### config.mk
export PLATFORM = asap7
export DESIGN_NAME = mux_sel_seq
export DESIGN_NICKNAME = d
export VERILOG_FILES = /design/src/rtl/mux_sel_pkg.sv /design/src/rtl/mux_sel_next.sv /design/src/rtl/mux_sel_seq.sv
export SDC_FILE = /design/constraint.sdc
export NUM_CORES = 1
export LEC_CHECK = 0
export BUFFER_PORTS_ARGS = -buffer_cell BUFx2_ASAP7_75t_R
export CAP_MARGIN = 25
export CORE_ASPECT_RATIO = 0.7
export CORE_UTILIZATION = 35
export CORNER = TC
export DETAILED_ROUTE_END_ITERATION = 8
export GPL_TIMING_DRIVEN = 0
export PLACE_DENSITY = 0.66
export SYNTH_ARGS = -nofsm -noshare
export SYNTH_HDL_FRONTEND = slang
export SYNTH_HIERARCHICAL = 1
export SYNTH_MINIMUM_KEEP_SIZE = 0
export SYNTH_SLANG_ARGS = --single-unit
### constraint.sdc
# times in ps, capacitances in fF
create_clock -name clk -period 1170 [get_ports clk]
set_input_delay 58.5 -clock clk [delete_from_list [all_inputs] [get_ports clk]]
set_output_delay 58.5 -clock clk [all_outputs]
set_load 1 [all_outputs]
### src/rtl/mux_sel_pkg.sv
// Shared types and constants for the mux select sequencer.
package mux_sel_pkg;

   localparam int NUM_CH = 4;
   localparam int CH_W   = 2;

   typedef logic [CH_W-1:0]   ch_t;
   typedef logic [NUM_CH-1:0] mask_t;

   typedef enum logic {
      IDLE  = 1'b0,
      DWELL = 1'b1
   } state_e;

endpackage : mux_sel_pkg

### src/rtl/mux_sel_next.sv
// Channel navigation: finds the lowest enabled channel and the next enabled
// channel above the current one (circularly), and flags when that search
// wrapped back to an index at or below the current one.
module mux_sel_next
   import mux_sel_pkg::*;
(
   input  logic [CH_W-1:0]   ch_i,
   input  logic [NUM_CH-1:0] mask_i,
   output logic [CH_W-1:0]   next_ch_o,
   output logic              wrap_o,
   output logic [CH_W-1:0]   low_ch_o
);

   // Circular upward search from ch+1. Iterating from the farthest offset
   // down to the nearest lets the nearest enabled channel win without a break.
   // An empty mask leaves next = current and reports a wrap.
   always_comb begin
      // NOTE: every output gets a default before any conditional assignment so no latch is inferred.
      next_ch_o = ch_i;
      for (int k = NUM_CH; k >= 1; k--) begin
         if (mask_i[CH_W'(ch_i + CH_W'(k))]) begin
            next_ch_o = CH_W'(ch_i + CH_W'(k));
         end
      end
      wrap_o = (next_ch_o <= ch_i);
   end

   // Lowest enabled channel; scanning downward so index 0 wins last.
   always_comb begin
      low_ch_o = '0;
      for (int i = NUM_CH - 1; i >= 0; i--) begin
         if (mask_i[i]) begin
            low_ch_o = CH_W'(i);
         end
      end
   end

endmodule : mux_sel_next

### src/rtl/mux_sel_seq.sv
// Select sequencer driving the s1/s2 inputs of the 2-bit select mux.
// Steps through the enabled channels, holding each for a programmable dwell,
// with a strobe on the last cycle of every dwell. Single-pass or continuous.
module mux_sel_seq
   import mux_sel_pkg::*;
#(
   parameter int DWELL_W = 8
) (
   input  logic               clk,
   input  logic               rst_n,
   input  logic               start,
   input  logic               stop,
   input  logic [DWELL_W-1:0] dwell,
   input  logic [NUM_CH-1:0]  ch_mask,
   input  logic               continuous,
   output logic               s1,
   output logic               s2,
   output logic               busy,
   output logic               ch_valid,
   output logic               done
);

   localparam logic [DWELL_W-1:0] CNT_ONE = {{(DWELL_W-1){1'b0}}, 1'b1};

   state_e             state_q, state_d;
   ch_t                ch_q, ch_d;
   logic [DWELL_W-1:0] cnt_q, cnt_d;
   logic [DWELL_W-1:0] dwell_q, dwell_d;
   mask_t              mask_q, mask_d;
   logic               cont_q, cont_d;
   logic               done_q, done_d;

   logic [DWELL_W-1:0] dwell_eff;
   mask_t              nav_mask;
   ch_t                next_ch;
   ch_t                low_ch;
   logic               wrap;

   // A zero dwell is held as a one-cycle dwell.
   assign dwell_eff = (dwell == '0) ? CNT_ONE : dwell;

   // While idle the navigator looks at the live mask (to find the first
   // channel); once scanning it only sees the latched configuration.
   assign nav_mask = (state_q == IDLE) ? ch_mask : mask_q;

   mux_sel_next u_next (
      .ch_i      (ch_q),
      .mask_i    (nav_mask),
      .next_ch_o (next_ch),
      .wrap_o    (wrap),
      .low_ch_o  (low_ch)
   );

   // State and datapath registers, all cleared asynchronously.
   always_ff @(posedge clk or negedge rst_n) begin
      if (!rst_n) begin
         state_q <= IDLE;
         ch_q    <= '0;
         cnt_q   <= '0;
         dwell_q <= '0;
         mask_q  <= '0;
         cont_q  <= 1'b0;
         done_q  <= 1'b0;
      end else begin
         // NOTE: sequential state uses non-blocking assignments so every register samples pre-edge values.
         state_q <= state_d;
         ch_q    <= ch_d;
         cnt_q   <= cnt_d;
         dwell_q <= dwell_d;
         mask_q  <= mask_d;
         cont_q  <= cont_d;
         done_q  <= done_d;
      end
   end

   // Next-state logic: start/latch in IDLE, count down and advance in DWELL.
   always_comb begin
      state_d = state_q;
      ch_d    = ch_q;
      cnt_d   = cnt_q;
      dwell_d = dwell_q;
      mask_d  = mask_q;
      cont_d  = cont_q;
      done_d  = 1'b0;

      unique case (state_q)
         IDLE: begin
            if (start && !stop) begin
               if (ch_mask != '0) begin
                  dwell_d = dwell_eff;
                  mask_d  = ch_mask;
                  cont_d  = continuous;
                  ch_d    = low_ch;
                  cnt_d   = dwell_eff - CNT_ONE;
                  state_d = DWELL;
               end else begin
                  // Nothing to scan: report completion immediately.
                  done_d = 1'b1;
               end
            end
         end

         DWELL: begin
            if (stop) begin
               // Abort; selects hold where they are.
               state_d = IDLE;
            end else if (cnt_q == '0) begin
               if (wrap && !cont_q) begin
                  // End of single pass; selects hold the last channel.
                  state_d = IDLE;
                  done_d  = 1'b1;
               end else begin
                  ch_d  = next_ch;
                  cnt_d = dwell_q - CNT_ONE;
               end
            end else begin
               cnt_d = cnt_q - CNT_ONE;
            end
         end

         default: state_d = IDLE;
      endcase
   end

   // Outputs, all derived directly from registers.
   always_comb begin
      s1       = ch_q[1];
      s2       = ch_q[0];
      busy     = (state_q == DWELL);
      ch_valid = (state_q == DWELL) && (cnt_q == '0);
      done     = done_q;
   end

endmodule : mux_sel_seq

==> out/metrics.yaml, run 1 <==
floorplanning:
  dieHeight_um: 9.06
  initial_utilization_pct: 36.7
  coreArea_um2: 67.8
  die_x_um: 12.1
  dieArea_um2: 109
  io_pins: 22
  rows: 25
critical_path:
  reg2reg_setup_slack_ps: 720
  path_delay_family: "simple AND/OR/NAND/NOR gates"
  required_ps: 1207
  critical-path-max-stage-delay_ps: 80
  cp-end-kind: "flop"
  cp_slowest_cell: "DFFASRHQNx1"
  r2r_start: "busy$_DFF_PN0_"
  cpMostUsedCell: "AND2x2"
  crit_chain: "BUFx3, BUFx3, AND2x2, AO21x1, AND2x2, NOR2x1, OA22x2, AND2x2, AND3x1, OA21x2, BUFx6f, INVx3, BUFx6f, AND4x1, AOI211x1"
  critPathLaunchType: "flop"
  r2r_cells: 15
  criticalPathCategory: "flop to flop"
  crit_path_max_fanout: 10
  cp_num_buf_inv: 5
  arrival_ps: 487
  reg2reg_to: "cnt_q[6]$_DFFE_PN0P_"
synth:
  synthTopCellsByArea: "DFFASRHQNx1, AO21x1, AND2x2"
  syn-mean-instance-area_um2: 0.131
  synth_warnings: 33
  synth_commonest_cells: "AO21x1, DFFASRHQNx1, INVx1, AND2x2, NOR2x1"
  yosys.area.top_type: "DFFASRHQNx1"
  synth_cell_types: 37
  synthCells: 190
  netlist_area_um2: 24.9
  ys.flop_type: "DFFASRHQNx1"
  synth-seq-cells: 25
  yosys.cell_count.top_type: "AO21x1"
  ys_async_sr_fraction_pct: 100
  seq_area_frac_synth_pct: 38.1
  netlist.area_leader.share_pct: 38.1
global_routing:
  grt_first_pass_wirelength_um: 842
  grt_overflow: 0
  grt_max_degree: 26
  grt_use_total_pct: 6.00
  grt_pass1_vias: 1661
clocking:
  numClockSinks: 25
  cts_buffer_depth: 2
  clk_latency_ps: 52
  cts_setup_buffers: 0
  cts.clk_slew.worst_paths_ps: 45
  htreeDepth: 1
  cts_tree: "built"
  postCtsHoldBufs: 0
  cts_inserted_buffers: 3
  ctsResizeCount: 0
  cts-root-buf: "BUFx2"
route:
  first_pass_iters: 3
  route.detailed.drc: 0
  ant_nets: 0
  wl_per_cell_um: 1.78
  vias: 1887
  vias_per_cell: 6.53
  first_iter_violations: 57
  routed_wl_um: 515
timing:
  rsz0062_at_grt: "no"
  slew_violations: 0
  period_needed_ps: 450
  fin_ws_ps: 720
  slew_headroom_pct: 64.7
  period_share_pct: 38.5
  fin_setup_tns_ps: 0
  hold_slack_ps: 15.7
  fmax_ghz: 2.22
  finalHoldViolCount: 0
  tightest_slew_ps: 113
  skew_ps: 4.43
  setup_viol: 0
placed_design:
  place_inst: 285
  gp_congestion: 0.572
  pre_cts_slack_ps: 722
  placed_area_um2: 28.9
  hpwl_um: 406
  portBuffers: 21
power:
  peakVddDrop_uv: 806
  p_leak_uw: 0.0189
  p_per_area_nw_per_um2: 3140
final_layout:
  num-nets-final: 257
  fillers: 364
  layout-drive-gt1-share_pct: 32.2
  antenna_cells: 0
  area_delta_synth_final_pct: 17.9
  post_layout_nonfiller_instances: 289
  fin_area_um2: 29.4
worst_hold_path:
  hp-class: "primary input to asynchronous set/reset pin"
status:
  outcome: "finished clean"
run:
  cap_violations: 0
-- worst reg2reg max path, delay by kind of cell (launching register included) --
kind,cells,stage delay (ps)
compound gates,4,92
simple gates,6,134
buf+inv,5,130
flops,1,80
-- placed cells by master (no fill, tap or decap), drive strengths merged --
master	instances
AND2	15
AND3	6
AND4	6
AND5	1
AO21	30
AO22	5
AO221	1
AO32	2
AOI21	5
AOI211	3
AOI22	1
BUF	32
DFFASRHQN	25
INV	27
NAND2	9
NAND3	1
NOR2	14
NOR3	1
OA21	11
OA211	2
OA22	2
OA31	1
OAI22	1
OR2	3
OR3	4
OR4	3
TIEHI	25
XNOR2	3
-- per-layer routing --
metal | wire, um | share of wire (%) | global-route usage, %
M2 | 248 | 48 | 16.4
M6 | 0 | 0 | 0
M4 | 55 | 11 | 2.12
M7 | 0 | 0 | 0
M5 | 10 | 1.9 | 0.599
M3 | 200 | 39 | 9.98
-- cell type report --
type,count,area [um2],area share [%]
repair buffers,21,1.53,5.21
clock buffers,4,0.423,1.44
plain buffers,7,0.758,2.58
inverters,27,1.24,4.22
multi-input cells,130,13.4,45.6
well taps,50,1.46,4.97
flip-flops and latches,25,9.48,32.3
tie cells,25,1.09,3.72
-- how the worst max path moves through the flow --
stage | from | endpoint | slack, ps | depth (start not counted)
finish | busy$_DFF_PN0_ | cnt_q[6]$_DFFE_PN0P_ | 720 | 15
global route | busy$_DFF_PN0_ | cnt_q[6]$_DFFE_PN0P_ | 706 | 15
CTS | busy$_DFF_PN0_ | cnt_q[6]$_DFFE_PN0P_ | 721 | 15
detailed placement | busy$_DFF_PN0_ | cnt_q[6]$_DFFE_PN0P_ | 722 | 15
global placement | busy$_DFF_PN0_ | cnt_q[6]$_DFFE_PN0P_ | 724 | 15
floorplan | busy$_DFF_PN0_ | cnt_q[6]$_DFFE_PN0P_ | 750 | 15
-- cells by family after synthesis --
| group | count (synthesis) | synth area share, % |
|---|---|---|
| buf+inv | 34 | 8.02 |
| xor+xnor | 3 | 1.99 |
| other cells | 1 | 0.176 |
| flops | 25 | 38.1 |
| compound gates | 64 | 27.9 |
| simple gates | 63 | 23.8 |
-- where the power goes --
part           leakage, uW  switching (uW)  internal, uW
clock network     0.000512            8.11          6.25
logic               0.0140            20.7          20.5
registers          0.00438            5.62          30.9
-- metrics by stage --
step / utilization, % / power [uW]
2_1_floorplan: - / 71.6
3_3_place_gp: 42.7 / 77.9
3_5_place_dp: 42.7 / 78.3
4_1_cts: 43.3 / 92.2
5_1_grt: 43.3 / 95.6
6_report: 43.3 / 92.1
-- sequential cells by signal (all words and copies together) (netlist names) --
name and cells:
cnt_q 8, ch_q 2, mask_q 4, cont_q 1
dwell_q 8, done 1, busy 1
Note: power is estimated with default switching activity, not from simulation.
==> inputs of run 2 (changes only) <==
--- a/config.mk
+++ b/config.mk
@@ -12,7 +12,7 @@
 export CORNER = TC
 export DETAILED_ROUTE_END_ITERATION = 8
 export GPL_TIMING_DRIVEN = 0
-export PLACE_DENSITY = 0.66
+export PLACE_DENSITY = 0.68
 export SYNTH_ARGS = -nofsm -noshare
 export SYNTH_HDL_FRONTEND = slang
 export SYNTH_HIERARCHICAL = 1
==> constraint.sdc (replaced) <==
# times in ps, capacitances in fF
create_clock -name clk -period 400 [get_ports clk]
set_input_delay 20 -clock clk [delete_from_list [all_inputs] [get_ports clk]]
set_output_delay 20 -clock clk [all_outputs]
set_load 1 [all_outputs]
==> out/metrics.yaml, run 2 (synthesis gave the netlist of run 1 again) <==
status:
  outcome: "finished, violations left"
  violations: "negative hold slack"
timing:
  finalHoldViolCount: 1
  slew_violations: 0
  period_needed_ps: 391
  setup_viol: 0
  rsz0062_at_grt: "no"
  skew_ps: 7.12
  fmax_ghz: 2.56
  period_share_pct: 97.7
  hold_slack_ps: -0.732
  slew_headroom_pct: 65.5
  tightest_slew_ps: 110
critical_path:
  arrival_ps: 428
  criticalPathCategory: "flop to flop"
  reg2reg_setup_slack_ps: 9
  critPathLaunchType: "flop"
  crit_path_max_fanout: 10
  cp-end-kind: "flop"
  required_ps: 437
run:
  cap_violations: 0
route:
  first_pass_iters: 3
  ant_nets: 0
  first_iter_violations: 21
  routed_wl_um: 535
  vias: 2025
  wl_per_cell_um: 1.73
  route.detailed.drc: 0
  vias_per_cell: 6.53
power:
  p_int_uw: 175
  power_frac_comb_pct: 46.9
  p_leak_uw: 0.0212
  seq_power_share_pct: 38.1
  p_per_area_nw_per_um2: 8900
  p_switching_uw: 104
  peakVddDrop_uv: 2320
  swShare_pct: 37.1
  power_frac_clock_pct: 15.0
worst_hold_path:
  hp-class: "primary input to flop"
floorplanning:
  io_pins: 22
  dieArea_um2: 109
  rows: 25
  dieHeight_um: 9.06
  die_x_um: 12.1
  initial_utilization_pct: 36.7
  coreArea_um2: 67.8
global_routing:
  grt_max_degree: 26
  grt_use_total_pct: 6.15
  grt_first_pass_wirelength_um: 858
  grt_pass1_vias: 1772
  grt_overflow: 0
placed_design:
  placed_area_um2: 29.3
  portBuffers: 21
  hpwl_um: 390
  place_inst: 285
  gp_congestion: 0.553
final_layout:
  num-nets-final: 278
  antenna_cells: 0
  reg_top3: "cnt_q: 8 flops, dwell_q: 8 flops, mask_q: 4 flops"
  fin_util_pct: 46.2
  post_layout_nonfiller_instances: 310
  final_common_cell: "BUFx2"
  mostFrequentLayoutCells: "BUFx2, AO21x1, INVx1, DFFASRHQNx1, TIEHIx1"
  fin_area_um2: 31.3
  layout-drive-gt1-share_pct: 38.8
  area_delta_synth_final_pct: 25.9
clocking:
  numClockSinks: 25
  cts_buffer_depth: 2
  htreeDepth: 1
  cts_tree: "built"
  cts-root-buf: "BUFx2"
  cts_inserted_buffers: 3
  clk_latency_ps: 54
  cts.clk_slew.worst_paths_ps: 49
-- run 2: cell types whose count changed in the layout (fill, tap and decap cells not counted), moves of 2 or more --
cell and delta:
AO21x2 +2, AO21x1 -2, BUFx2 +16, BUFx3 +3
AND2x4 +2, AND2x2 -2
-- run 2: layout make-up --
type / instances / area, um2
Inverter: 27 / 1.25
Tie cell: 25 / 1.09
Buffer: 5 / 0.714
Multi-Input combinational cell: 130 / 13.6
Sequential cell: 25 / 9.48
Timing Repair Buffer: 44 / 3.34
Tap cell: 50 / 1.46
Clock buffer: 4 / 0.423
Fill cell: 360 / 36.5
-- run 2: stage by stage --
stage	setup TNS, ps	hold WS (ps)	total power [uW]	setup WS, ps
after floorplan	0	-1.16	214	0.0947
after global placement	-47.9	42.0	232	-19.7
after detailed placement	-58.1	41.6	233	-21.6
after CTS	0	0.812	279	3.12
after global routing	0	0.718	288	1.33
final	0	-0.732	279	9.07
-- run 2: worst paths after layout --
path                                startpoint                      to  depth (start not counted)
setup / recovery                busy$_DFF_PN0_    cnt_q[5]$_DFFE_PN0P_                         11
max in group asynchronous                rst_n  dwell_q[6]$_DFFE_PN0P_                          3
setup reg to reg                busy$_DFF_PN0_    cnt_q[5]$_DFFE_PN0P_                         11
min in group asynchronous                rst_n  dwell_q[3]$_DFFE_PN0P_                          3
hold reg to reg            ch_q[1]$_DFFE_PN0P_     ch_q[1]$_DFFE_PN0P_                          2
hold / removal                        dwell[2]  dwell_q[2]$_DFFE_PN0P_                          3
-- run 2: metal layers --
layer,part of all wire [%],global-route usage (%),wire (um)
M2,44,16.3,235
M6,0,0,0
M7,0,0,0
M3,43,10.7,230
M4,9.9,1.65,53
M5,2.8,1.16,15
-- run 2: timing repair --
item                                    in CTS  in global routing
endpoints found under the hold margin       35                  1
resized for setup                            2                  2
setup buffers                                5                  0
pin swaps                                    0                  1
hold buffers                                16                  1
gates cloned                                 0                  1
endpoints found under the setup margin       6                  4
-- run 2: power groups by stage --
| stage | sequential (uW) | clock (uW) | combinational, uW |
|---|---|---|---|
| after floorplan | 106 | 0 | 107 |
| after global placement | 108 | 0 | 124 |
| after detailed placement | 109 | 0 | 124 |
| after CTS | 106 | 42.1 | 131 |
| after global routing | 107 | 43.6 | 137 |
| final | 106 | 41.9 | 131 |
-- run 2: critical path, cell delays in order (launching register included) --
cell	delay [ps]
DFFASRHQNx1	81
INVx1	30
BUFx3	34
AO21x2	37
NOR2x2	21
OA22x2	29
AND2x4	20
AND3x1	16
OA21x2	31
BUFx4f	28
NAND2x1	13
OA31x2	30
==> inputs of run 3 (changes only) <==
--- a/config.mk
+++ b/config.mk
@@ -6,13 +6,12 @@
 export NUM_CORES = 1
 export LEC_CHECK = 0
 export BUFFER_PORTS_ARGS = -buffer_cell BUFx2_ASAP7_75t_R
-export CAP_MARGIN = 25
 export CORE_ASPECT_RATIO = 0.7
 export CORE_UTILIZATION = 35
 export CORNER = TC
 export DETAILED_ROUTE_END_ITERATION = 8
 export GPL_TIMING_DRIVEN = 0
-export PLACE_DENSITY = 0.68
+export PLACE_DENSITY = 0.57
 export SYNTH_ARGS = -nofsm -noshare
 export SYNTH_HDL_FRONTEND = slang
 export SYNTH_HIERARCHICAL = 1
==> constraint.sdc (replaced) <==
# times in ps, capacitances in fF
create_clock -name clk -period 455 [get_ports clk]
set_input_delay 22.75 -clock clk [delete_from_list [all_inputs] [get_ports clk]]
set_output_delay 22.75 -clock clk [all_outputs]
set_load 1 [all_outputs]
==> out/metrics.yaml, run 3 (synthesis gave the netlist of run 1 again) <==
route:
  wl_per_cell_um: 1.77
  routed_wl_um: 535
  wl_m2_um: 253
  first_pass_iters: 4
  vias_per_cell: 6.47
  m3_length_um: 213
  wl_m4_um: 60
  vias: 1960
  route.detailed.drc: 0
  ant_nets: 0
  first_iter_violations: 42
final_layout:
  reg_top3: "cnt_q: 8 flops, dwell_q: 8 flops, mask_q: 4 flops"
  area_delta_synth_final_pct: 21.5
  post_layout_nonfiller_instances: 303
  fin_util_pct: 44.6
  fillers: 388
  layout-drive-gt1-share_pct: 36.0
  mostFrequentLayoutCells: "BUFx2, AO21x1, INVx1, DFFASRHQNx1, TIEHIx1"
  num-nets-final: 271
  final_common_cell: "BUFx2"
  antenna_cells: 0
worst_hold_path:
  hold_depth: 3
  hp-class: "primary input to flop"
  worstHoldStart: "stop"
  whs_endpoint: "done$_DFF_PN0_"
floorplanning:
  die_x_um: 12.1
  rows: 25
  coreArea_um2: 67.8
  io_pins: 22
  dieHeight_um: 9.06
  initial_utilization_pct: 36.7
  dieArea_um2: 109
critical_path:
  crit_path_max_fanout: 10
  r2r_cells: 15
  required_ps: 490
  reg2reg_to: "cnt_q[6]$_DFFE_PN0P_"
  arrival_ps: 473
  reg2reg_setup_slack_ps: 17
  r2r_start: "busy$_DFF_PN0_"
  cp-end-kind: "flop"
  critPathLaunchType: "flop"
  criticalPathCategory: "flop to flop"
placed_design:
  portBuffers: 21
  gp_congestion: 0.591
  hpwl_um: 408
  place_inst: 285
clocking:
  clk_latency_ps: 51
  numClockSinks: 25
  cts-root-buf: "BUFx2"
  htreeDepth: 1
  cts_inserted_buffers: 3
  cts_tree: "built"
  ctsResizeCount: 0
  cts_buffer_depth: 2
  cts.clk_slew.worst_paths_ps: 44
timing:
  slew_violations: 0
  fmax_ghz: 2.28
  slew_headroom_pct: 79.6
  finalHoldViolCount: 0
  rsz0062_at_grt: "no"
  setup_viol: 0
  tightest_slew_ps: 65.3
  skew_ps: 5.31
  fin_setup_tns_ps: 0
  period_share_pct: 96.2
  period_needed_ps: 438
power:
  peakVddDrop_uv: 2150
  p_leak_uw: 0.0197
  p_per_area_nw_per_um2: 7640
global_routing:
  grt_pass1_vias: 1688
  grt_overflow: 0
  grt_max_degree: 15
  grt_use_total_pct: 6.18
  grt_first_pass_wirelength_um: 843
run:
  cap_violations: 0
status:
  outcome: "finished clean"
-- run 3: cell type report --
class | instances | area [um2] | share of cell area [%]
sequential | 25 | 9.48 | 31.3
tap | 50 | 1.46 | 4.82
tie | 25 | 1.09 | 3.61
buffer | 7 | 0.758 | 2.50
inverter | 27 | 1.24 | 4.09
timing repair buffer | 35 | 2.57 | 8.48
multi-input combinational | 130 | 13.4 | 44.2
clock buffer | 4 | 0.292 | 0.963
-- run 3: how the worst max path moves through the flow --
stage,from,end,slack [ps],depth (start not counted)
2_1_floorplan,busy$_DFF_PN0_,cnt_q[6]$_DFFE_PN0P_,35,15
3_3_place_gp,busy$_DFF_PN0_,cnt_q[6]$_DFFE_PN0P_,7,15
3_5_place_dp,busy$_DFF_PN0_,cnt_q[6]$_DFFE_PN0P_,6,15
4_1_cts,busy$_DFF_PN0_,cnt_q[6]$_DFFE_PN0P_,7,15
5_1_grt,busy$_DFF_PN0_,cnt_q[6]$_DFFE_PN0P_,4,15
6_report,busy$_DFF_PN0_,cnt_q[6]$_DFFE_PN0P_,17,15
-- run 3: critical path: stages, from the launching register on --
cell and delay, ps:
DFFASRHQNx1 72, BUFx3 35, BUFx3 32, AND2x2 25, AO21x1 34, AND2x2 30, NOR2x1 10, OA22x2 23
AND2x2 22, AND3x1 25, OA21x2 22, BUFx6f 21, INVx3 11, BUFx6f 22, AND4x1 19, AOI211x1 13
-- run 3: repair_timing --
item                                    4_1_cts  5_1_grt
setup buffers                                 0        1
hold buffers                                 13        0
endpoints found under the setup margin        0        5
endpoints found under the hold margin        33        0
-- run 3: through the flow --
| stage | total power, uW | instance area [um2] | setup WS [ps] | hold WS [ps] |
|---|---|---|---|---|
| after floorplan | 184 | 26.0 | 34.7 | 1.59 |
| after global placement | 201 | 28.9 | 6.85 | 44.7 |
| after detailed placement | 202 | 28.9 | 6.42 | 45.0 |
| after CTS | 232 | 30.2 | 6.97 | 1.29 |
| after global routing | 240 | 30.3 | 4.22 | 1.73 |
| final | 231 | 30.3 | 17.1 | 2.32 |
-- run 3: power breakdown --
part	internal, uW	switching (uW)	leakage, uW
sequential	79.5	14.1	0.00438
clock	9.02	20.1	0.000273
combinational	54.5	54.2	0.0150
-- run 3: routing by layer --
| layer | up-vias | GRT usage [%] | share of wire [%] |
|---|---|---|---|
| M1 | 752 | - | - |
| M2 | 1072 | 16.8 | 47 |
| M3 | 122 | 10.1 | 40 |
| M4 | 14 | 2.48 | 11 |
| M5 | 0 | 0.718 | 1.5 |
| M6 | 0 | 0 | 0 |
| M7 | - | 0 | 0 |
